==> src/rtl/comp_fir_cfg_ctrl.sv <==
// rtl/comp_fir_cfg_ctrl.sv - compensation FIR reconfiguration sequencer
// Flushes the FIR with zeros, applies the new config, then masks the start-up transient.
module comp_fir_cfg_ctrl #(
    parameter int W         = 28,
    parameter int FLUSH_LEN = 22,
    parameter int DROP_W    = 16
) (
    input  logic              clk,
    input  logic              reset,
    input  logic              clk_enable,
    input  logic              cfg_req,
    input  logic [2:0]        cfg_decim_sel,
    input  logic              cfg_comp_enable,
    output logic              cfg_busy,
    output logic              cfg_done,
    input  logic              s_valid,
    input  logic [W-1:0]      s_sample,
    output logic              fir_in_valid,
    output logic [W-1:0]      fir_in_sample,
    output logic [2:0]        fir_decim_sel,
    output logic              fir_comp_enable,
    output logic              fir_sync_reset,
    input  logic              fir_out_valid,
    input  logic [W-1:0]      fir_out_sample,
    output logic              m_valid,
    output logic [W-1:0]      m_sample,
    output logic [DROP_W-1:0] drop_cnt
);

    typedef enum logic [1:0] {S_RUN, S_FLUSH, S_APPLY, S_WARMUP} state_t;

    localparam int FCW = $clog2(FLUSH_LEN + 1);
    localparam int NW  = 5;

    state_t              r_state;
    logic [FCW-1:0]      r_flush_cnt;
    logic [2:0]          r_pend_sel;
    logic                r_pend_en;
    logic [NW-1:0]       r_warm_cnt;
    logic [NW-1:0]       r_warm_n;
    logic [2:0]          r_fir_decim_sel;
    logic                r_fir_comp_enable;
    logic                r_fir_sync_reset;
    logic                r_cfg_busy;
    logic                r_cfg_done;
    logic [DROP_W-1:0]   r_drop_cnt;

    logic [2:0]          w_req_sel;
    logic [NW-1:0]       w_mask_n;
    logic                w_drop;

    assign w_req_sel = (cfg_decim_sel > 3'd4) ? 3'd4 : cfg_decim_sel;
    assign w_drop    = s_valid && ((r_state == S_FLUSH) || (r_state == S_APPLY));

    // Transient length depends on the tap count of the newly selected FIR mode.
    always_comb begin
        w_mask_n = '0;
        if (r_pend_en && (r_pend_sel != 3'd0)) begin
            w_mask_n = (r_pend_sel == 3'd1) ? NW'(21) : NW'(22);
        end
    end

    always_ff @(posedge clk) begin
        if (reset) begin
            r_state           <= S_RUN;
            r_flush_cnt       <= '0;
            r_pend_sel        <= '0;
            r_pend_en         <= 1'b0;
            r_warm_cnt        <= '0;
            r_warm_n          <= '0;
            r_fir_decim_sel   <= '0;
            r_fir_comp_enable <= 1'b0;
            r_fir_sync_reset  <= 1'b0;
            r_cfg_busy        <= 1'b0;
            r_cfg_done        <= 1'b0;
            r_drop_cnt        <= '0;
        end else if (clk_enable) begin
            r_cfg_done       <= 1'b0;
            r_fir_sync_reset <= 1'b0;
            if (w_drop && (r_drop_cnt != {DROP_W{1'b1}})) begin
                r_drop_cnt <= r_drop_cnt + DROP_W'(1);
            end
            case (r_state)
                S_RUN: begin
                    if (cfg_req) begin
                        r_pend_sel  <= w_req_sel;
                        r_pend_en   <= cfg_comp_enable;
                        r_flush_cnt <= '0;
                        r_cfg_busy  <= 1'b1;
                        r_state     <= S_FLUSH;
                    end
                end
                S_FLUSH: begin
                    if (r_flush_cnt == FCW'(FLUSH_LEN - 1)) begin
                        r_fir_sync_reset <= 1'b1;
                        r_state          <= S_APPLY;
                    end else begin
                        r_flush_cnt <= r_flush_cnt + FCW'(1);
                    end
                end
                S_APPLY: begin
                    r_fir_decim_sel   <= r_pend_sel;
                    r_fir_comp_enable <= r_pend_en;
                    r_warm_cnt        <= '0;
                    r_warm_n          <= w_mask_n;
                    if (w_mask_n == '0) begin
                        r_cfg_busy <= 1'b0;
                        r_cfg_done <= 1'b1;
                        r_state    <= S_RUN;
                    end else begin
                        r_state <= S_WARMUP;
                    end
                end
                S_WARMUP: begin
                    if (fir_out_valid) begin
                        if (r_warm_cnt == r_warm_n - NW'(1)) begin
                            r_cfg_busy <= 1'b0;
                            r_cfg_done <= 1'b1;
                            r_state    <= S_RUN;
                        end else begin
                            r_warm_cnt <= r_warm_cnt + NW'(1);
                        end
                    end
                end
                default: r_state <= S_RUN;
            endcase
        end
    end

    always_comb begin
        fir_in_valid  = 1'b0;
        fir_in_sample = (r_state == S_FLUSH) ? '0 : s_sample;
        m_valid       = 1'b0;
        if (clk_enable) begin
            case (r_state)
                S_RUN: begin
                    fir_in_valid = s_valid;
                    m_valid      = fir_out_valid;
                end
                S_FLUSH:  fir_in_valid = 1'b1;
                S_WARMUP: fir_in_valid = s_valid;
                default:  fir_in_valid = 1'b0;
            endcase
        end
    end

    assign m_sample        = fir_out_sample;
    assign fir_decim_sel   = r_fir_decim_sel;
    assign fir_comp_enable = r_fir_comp_enable;
    assign fir_sync_reset  = r_fir_sync_reset;
    assign cfg_busy        = r_cfg_busy;
    assign cfg_done        = r_cfg_done;
    assign drop_cnt        = r_drop_cnt;

endmodule

==> config.mk <==
export PLATFORM = ihp-sg13g2
export DESIGN_NAME = comp_fir_cfg_ctrl
export DESIGN_NICKNAME = d
export VERILOG_FILES = /design/src/rtl/comp_fir_cfg_ctrl.sv
export SDC_FILE = /design/constraint.sdc
export NUM_CORES = 1
export LEC_CHECK = 0
export ABC_AREA = 1
export BUFFER_PORTS_ARGS = -buffer_cell sg13g2_buf_2
export CORE_MARGIN = 25
export CORE_UTILIZATION = 40
export DETAILED_ROUTE_END_ITERATION = 16
export PLACE_DENSITY = 0.7
export SLEW_MARGIN = 20
export SYNTH_ARGS = -nofsm -noshare
export SYNTH_HDL_FRONTEND = slang
export SYNTH_SLANG_ARGS = --single-unit
==> constraint.sdc <==
create_clock -name clk -period 1.9 [get_ports clk]
set_input_delay 0.38 -clock clk [delete_from_list [all_inputs] [get_ports clk]]
set_output_delay 0.38 -clock clk [all_outputs]
set_load 0.01 [all_outputs]
Word-level counts from Yosys, hierarchy flattened. Cells that the tools add are included.

Register bits after elaboration: 44. Input bits: 66. Output and inout bits: 81.

$add $sub $neg: 4. Magnitude comparators: 1. Equal/unequal tests: 14. Muxes and demuxes: 31. Reduce and logical (&&, ||, !) cells: 18.

Operators by type and width (number): 2-to-1 mux 28 bit (1); 2-to-1 mux 5 bit (5); case mux 5 bit (2 select lines) (2); adder 16 x 1 -> 16 bit, second input constant (1); inequality test 16 bit, second input constant (1); 2-to-1 mux 1 bit (12); 2-to-1 mux 2 bit (6); adder 5 x 1 -> 5 bit, second input constant (2); inequality test 2 bit, second input constant (5); case mux 2 bit (4 select lines) (1); AND reduction 4 bit (2); AND reduction 6 bit (1); nonzero test 3 bit (2); == test 5 bit (1); == test 5 bit, second input constant (1); logical NOT 5 bit (1); AND reduction 5 bit (1); subtractor 5 x 1 -> 5 bit, second input constant (1); == test 2 bit, second input constant (2); inequality test 2 x 1 -> 1 bit, second input constant (2); case mux 1 bit (2 select lines) (2); AND reduction 2 bit (2); nonzero test 2 bit (2); == test 3 x 1 -> 1 bit, second input constant (1); 9 further kinds (11).

Depth between registers and ports, before layout. Gate-level depths: netlist of run 1.

Depth in word-level cells: 6. Depth in mapped cells: 10. Mapped depth without buffers: 10.

Worst setup path after synthesis of run 1. OpenSTA, ideal clock, no wires.

Kind: reg2reg. From: register r_drop_cnt[0], in the netlist drop_cnt[0]. To: register r_drop_cnt[12], in the netlist drop_cnt[12]. Setup time: 120 ps. Data arrival time: 1164 ps. Required time: 1780 ps. Path slack: 616 ps. Cell stages (with the launch flop): 11. Period minus slack after synthesis: 1284 ps. Cell sequence: dfrbpq_1 > nand2_2 > nor3_2 > nand4_1 > nor3_2 > nand4_1 > buf_4 > buf_8 > nand3_1 > nand2_1 > nor2_1.

Word-level cells in the longest chain between the ends: 3. Elaborated cells on any way between the ends: 4. Classes of those cells: 1 x add/sub; 1 x eq/ne; 2 x reduce/logical.

RTL lines: start: declaration (RTL line 46) `logic [DROP_W-1:0] r_drop_cnt;`; start signal: assignment (RTL line 81) `r_drop_cnt <= r_drop_cnt + DROP_W'(1);`; branches (longest 3 deep; another with adder 16 x 1 -> 16 bit).

Several ways; the timed one is not identified. A chain may end at the register's enable or synchronous reset.

Worst setup path after layout of run 1.
From: register r_state[0]. To: output port fir_in_sample[13].

Word-level cells in the longest chain between the ends: 2.

RTL lines: start: declaration (RTL line 35) `state_t r_state;`; start signal: assignment (RTL line 65) `r_state <= S_RUN;`; start signal: assignment (RTL line 90) `r_state <= S_FLUSH;`; start signal: assignment (RTL line 96) `r_state <= S_APPLY;`; == test 2 x 1 -> 1 bit (RTL line 132) `fir_in_sample = (r_state == S_FLUSH) ? '0 : s_sample;`; 2-to-1 mux 28 bit (RTL line 132); end: declaration (RTL line 19) `output logic [W-1:0] fir_in_sample,`.

Every way passes these cells.

==> results_dict.tcl, run 1 <==
set metrics [dict create \
    status "finished, final reports clean" \
    worstPathArrival_ns 1.29 \
    slew_viol_final 0 \
    die-area_mm2 0.02494 \
    worstSetupStartpoint "r_state[0]" \
    min_period_over_period_pct 88.15 \
    switchingPower_uw 357.4 \
    yosysSeqAreaShare_pct 44.16 \
    syn_area_mm2 0.004659 \
    cts.root.buffer_cell "buf_4" \
    dp_worst_setup_slack_ns 0.2327 \
    io_pins 147 \
    htree_num_levels 3 \
    n_antenna_cell 0 \
    cts_resized 0 \
    hold_violations 0 \
    cts_setup_buffers 0 \
    synth_seq_cells 42 \
    grt_first_pass_wirelength_um 15680 \
    worstSetupStartpointType "flop" \
    syn_area_per_cell_um2 13.20 \
    drv_fanout 0 \
    yosysTopAreaCellShare_pct 44.16 \
    nets 536 \
    slowest_delay_ns 0.23 \
    synthCells 353 \
    fillers 707 \
    dp_hpwl_um 8820 \
    cts_made_buffers 9 \
    max_freq_ghz 0.5971 \
    die-width_um 157.9 \
    globalRoutemetal4Util_pct 0.1305 \
    multi_input_area_mm2 0.002052 \
    overflow 0 \
    p_sw_share_pct 19.12 \
    worst-path-max-fanout 8 \
    fin_ws_ns 0.2251 \
    pwr-share-clk_pct 20.8 \
    skew_ns 0.006113 \
    synth_area_leaders "dfrbpq_1, nor2b_1, a21oi_1, nand2_1, nand3_1" \
    metal3_usage_pct 7.702 \
    gr-usage-all-layers_pct 5.769 \
    fin_util_pct 50.50 \
    reg2reg_from "drop_cnt[0]" \
    clock_latency_ns 0.23 \
    endpoint "fir_in_sample[13]" \
    cap_violations 0 \
    place_area_mm2 0.005558 \
    worst_pin_slew_ns 0.2889 \
    grt_busiest_layer "Metal2" \
    cp_slowest_cell "nor2_1" \
    first_pass_iters 4 \
    cts_sinks 42 \
    pwr-share-comb_pct 12.8 \
    finalInstanceArea_mm2 0.005721 \
    holdBufCountCts 0 \
    finalWirelength_um 10400 \
    drtIter0Drc 119 \
    place_congestion 0.4779 \
    synth_cell_types 26 \
    vias 2451 \
    antenna_found_initial 0 \
    seqPwrFrac_pct 66.4 \
    finalSetupViolations 0 \
    register_area_mm2 0.002058 \
    row_count 28 \
    cts_tree "done" \
    required_ns 1.52 \
    synth_top_area_cell "dfrbpq_1" \
    clkTransAtPathRegs_ns 0.04 \
    hold_path.class "reg -> reg" \
    setup.worst_path.class "reg -> out" \
    rsz0062_at_grt "false" \
    intPower_mw 1.512 \
    numPortBuffers 90 \
    power_leakage_nw 367.5 \
    n_tap_cell 0 \
    die-height_um 157.9 \
    r2r-end "drop_cnt[6]" \
    end_kind "primary output" \
    ir_worst_vdd_mv 3.444 \
    rr_worst_depth 9 \
    slew_headroom_pct 88.48 \
    wl_per_cell_um 21.94 \
    postRouteAntennaNets 0 \
    yosysWarnings 1 \
    use_metal2_pct 16.30 \
    period_needed_ns 1.675 \
    layout-drive-gt1-share_pct 22.57 \
    grt_pass1_vias 2451 \
    clock_path_buffers 2 \
    initial_utilization_pct 41.13 \
    via_per_inst 5.171 \
    cp_cell_sequence "inv_1 -> nor2_1 -> buf_1 -> buf_1 -> nor2b_1 -> buf_2" \
    reg2reg_slack_ns 0.23 \
    grt_max_degree 9 \
    timing.setup.tns_ns 0 \
    areaGrowthSynthToFinish_pct 22.78 \
    crit_path_frequent_cell "buf_1" \
    core_area_mm2 0.01133 \
    drc_errors 0 \
    powerDensity_mw_per_mm2 326.9 \
]
==> metal layers <==
layer	wire length, µm	share of wire (%)	vias up
Metal5	0	0	-
Metal4	103	0.99	0
Metal3	3694	36	24
Metal2	6602	63	1091
Metal1	-	-	1336
==> worst min path at each step <==
| stage | startpoint | cells past startpoint | end |
|---|---|---|---|
| 2_1_floorplan | r_flush_cnt[0] | 2 | r_flush_cnt[0] |
| 6_report | cfg_busy | 2 | cfg_busy |
| 3_3_place_gp | cfg_busy | 2 | cfg_busy |
| 3_5_place_dp | r_flush_cnt[0] | 2 | r_flush_cnt[0] |
| 5_1_grt | cfg_decim_sel[0] | 3 | r_pend_sel[0] |
| 4_1_cts | r_flush_cnt[0] | 2 | r_flush_cnt[0] |
==> critical path, delay by kind of cell (launching register included) <==
kind	cells	cell delay (ns)
buffers and inverters	4	0.55
and+or+nand+nor	2	0.29
DFF	1	0.21
==> power groups by stage <==
stage	Sequential (mW)	Clock, mW	Combinational, mW
finish	1.24	0.388	0.240
global route	1.24	0.448	0.268
CTS	1.24	0.404	0.241
detailed placement	1.26	0	0.240
global placement	1.26	0	0.236
floorplan	1.26	0	0.147
==> state kept, by name, indices dropped and copies added (netlist names) <==
| signal | flops |
|---|---|
| fir_decim_sel | 3 |
| r_pend_sel | 3 |
| r_warm_cnt | 5 |
| fir_comp_enable | 1 |
| fir_sync_reset | 1 |
| r_flush_cnt | 5 |
| cfg_done | 1 |
| r_pend_en | 1 |
| r_state | 2 |
| r_warm_n | 3 |
| cfg_busy | 1 |
| drop_cnt | 16 |
==> metrics by stage <==
stage	std cells	power [mW]	hold WS [ns]
floorplan	394	1.404	0.2748
global route	474	1.958	0.3143
CTS	474	1.886	0.3090
finish	474	1.870	0.3093
global placement	459	1.493	0.2982
detailed placement	459	1.498	0.2968
==> cell usage after synthesis (all sizes together) <==
master,instances
dfrbpq,42
nor2b,42
inv,41
nand2,41
a21oi,40
buf,39
nor2,31
nand3,29
o21ai,14
nor3,12
xnor2,6
nand4,5
and2,3
xor2,3
nand2b,2
a22oi,1
nand3b,1
tiehi,1
==> area by class of cell <==
cell class / instances / area share [%]
flip-flops and latches: 42 / 35.97
multi-input cells: 230 / 35.87
repair buffers: 104 / 16.05
tie cells: 42 / 5.328
inverters: 41 / 3.933
clock buffers: 9 / 2.284
clock inverters: 6 / 0.5709
==> logic make-up (layout without fill, tap and decap cells) <==
| kind of cell | after synthesis | in the layout | synth area share (%) |
|---|---|---|---|
| compound gates | 55 | 55 | 10.75 |
| simple gates | 166 | 166 | 30.49 |
| other cells | 1 | 42 | 0.1558 |
| flops | 42 | 42 | 44.16 |
| xor+xnor | 9 | 9 | 2.804 |
| buf+inv | 80 | 160 | 11.64 |
==> cells in the final DEF (no fill, tap or decap), types with 3 or more instances in the layout <==
cell type / instances
nand4_1: 5
buf_2: 90
nand3_1: 29
xor2_1: 3
nand2_2: 3
buf_4: 9
xnor2_1: 6
nor3_1: 10
tiehi: 42
and2_1: 3
nor2_1: 30
nand2_1: 38
inv_1: 46
buf_1: 14
dfrbpq_1: 42
a21oi_1: 40
nor2b_1: 41
o21ai_1: 14
(Power assumes the default switching activity.)
==> inputs of run 2 (changes only) <==
==> constraint.sdc (replaced) <==
create_clock -name clk -period 1.6 [get_ports clk]
set_input_delay 0.32 -clock clk [delete_from_list [all_inputs] [get_ports clk]]
set_output_delay 0.32 -clock clk [all_outputs]
set_load 0.01 [all_outputs]
==> run 2 against run 1 <==
Compared with the run above: global-route usage is 0.085 points lower; sequential cell count unchanged; highest routed layer is now Metal5; final cell count grew 1.1%; utilization increased by 0.38 points.
==> results_dict.tcl, run 2 (synthesized netlist as in run 1, its figures left out) <==
set metrics [dict create \
    grt_max_degree 9 \
    dp_worst_setup_slack_ns 0.1623 \
    core_area_mm2 0.01133 \
    dp_cells 462 \
    reg2reg_slack_ns 0.16 \
    final_cell_mix "buf_2, inv_1, dfrbpq_1, tiehi, nor2b_1" \
    clkTransAtPathRegs_ns 0.04 \
    drtIter0Drc 121 \
    first_pass_iters 4 \
    cap_violations 0 \
    skew_ns 0.004327 \
    slew_viol_final 0 \
    n_tap_cell 0 \
    vias 2417 \
    postRouteAntennaNets 0 \
    rr_worst_depth 10 \
    n_antenna_cell 0 \
    via_per_inst 5.046 \
    antenna_found_initial 0 \
    largest_reg_flops 16 \
    min_path_cells 3 \
    die-area_mm2 0.02494 \
    period_needed_ns 1.438 \
    max_freq_ghz 0.6955 \
    die-width_um 157.9 \
    areaGrowthSynthToFinish_pct 23.71 \
    min_from "cfg_decim_sel[0]" \
    drv_fanout 0 \
    htree_num_levels 3 \
    cts_sinks 42 \
    worstSetupStartpoint "drop_cnt[0]" \
    gr-usage-all-layers_pct 5.684 \
    setup.worst_path.class "reg -> reg" \
    final_common_cell "buf_2" \
    slew_headroom_pct 89.66 \
    clock_latency_ns 0.23 \
    wl_metal4_um 147 \
    grt_first_pass_wirelength_um 15560 \
    fin_cells 479 \
    cts_tree "done" \
    clock_path_buffers 2 \
    status "finished, final reports clean" \
    overflow 0 \
    cts.root.buffer_cell "buf_4" \
    hold_path.class "in -> reg" \
    required_ns 1.70 \
    powerDensity_mw_per_mm2 385.6 \
    fin_ws_ns 0.1622 \
    worstSetupStartpointType "flop" \
    layout-drive-gt1-share_pct 22.96 \
    power_leakage_nw 365.5 \
    drc_errors 0 \
    place_congestion 0.4782 \
    dp_hpwl_um 8800 \
    worst_pin_slew_ns 0.2592 \
    top_layer "Metal5" \
    nets 541 \
    cts_made_buffers 9 \
    holdBufCountCts 0 \
    die-height_um 157.9 \
    reg2reg_from "drop_cnt[0]" \
    hold_violations 0 \
    worst-path-max-fanout 8 \
    metal2_length_um 6456 \
    min_to "r_pend_sel[0]" \
    finalWirelength_um 10320 \
    worstPathArrival_ns 1.54 \
    min_period_over_period_pct 89.86 \
    wl_per_cell_um 21.55 \
    r2r-end "drop_cnt[6]" \
    grt_pass1_vias 2431 \
    initial_utilization_pct 41.13 \
    wl_metal3_um 3711 \
    row_count 28 \
    fin_hold_ws_ns 0.2664 \
    end_kind "flop" \
    ir_worst_vdd_mv 3.036 \
    finalSetupViolations 0 \
    io_pins 147 \
    numPortBuffers 90 \
]
==> run 2: final cells by class <==
type / count / area, µm²
clock buffers: 9 / 130.6
clock inverters: 6 / 32.66
fillers: 694 / 5565
inverters: 41 / 225.0
multi-input cells: 230 / 2056
flip-flops and latches: 42 / 2058
tie cells: 42 / 304.8
repair buffers: 109 / 958.0
==> run 2: repair_timing <==
item	4_1_cts	5_1_grt
gates resized for setup	0	1
setup buffers	0	2
setup endpoints to repair	0	17
==> run 2: worst max-delay path by stage <==
stage / to / cells after the start
detailed placement: drop_cnt[3] / 9
global route: drop_cnt[5] / 10
CTS: fir_in_sample[6] / 6
floorplan: drop_cnt[12] / 10
global placement: drop_cnt[10] / 10
finish: drop_cnt[6] / 10
==> run 2: through the flow <==
step                      util (%)  power, mW    TNS, ns  area (µm²)
after floorplan                  -      1.667          0        4957
after global placement       49.26      1.776          0        5581
after detailed placement     49.26      1.780          0        5581
after CTS                    50.70      2.238          0        5744
after global routing         50.88      2.319  -0.007620        5764
final                        50.88      2.223          0        5764
==> run 2: report_power, final <==
part	internal (mW)	switching, mW	total (mW)
Sequential	1.46	0.0153	1.47
Combinational	0.121	0.166	0.287
Clock	0.218	0.243	0.461
==> run 2: critical path, stage by stage, from the launching register on <==
cell and delay (ns):
dfrbpq_1 0.22, nand2_2 0.08, nor3_2 0.14, nand4_1 0.15
buf_2 0.12, nor3_2 0.09, nand4_1 0.13, buf_1 0.15
nand2_2 0.10, nand2_1 0.07, a21oi_1 0.06
==> run 2: metal layers <==
metal   vias up  GRT usage, %
Metal4        2        0.1492
Metal3       38         7.717
Metal1     1342             -
Metal2     1035         15.87
Metal5        -             0
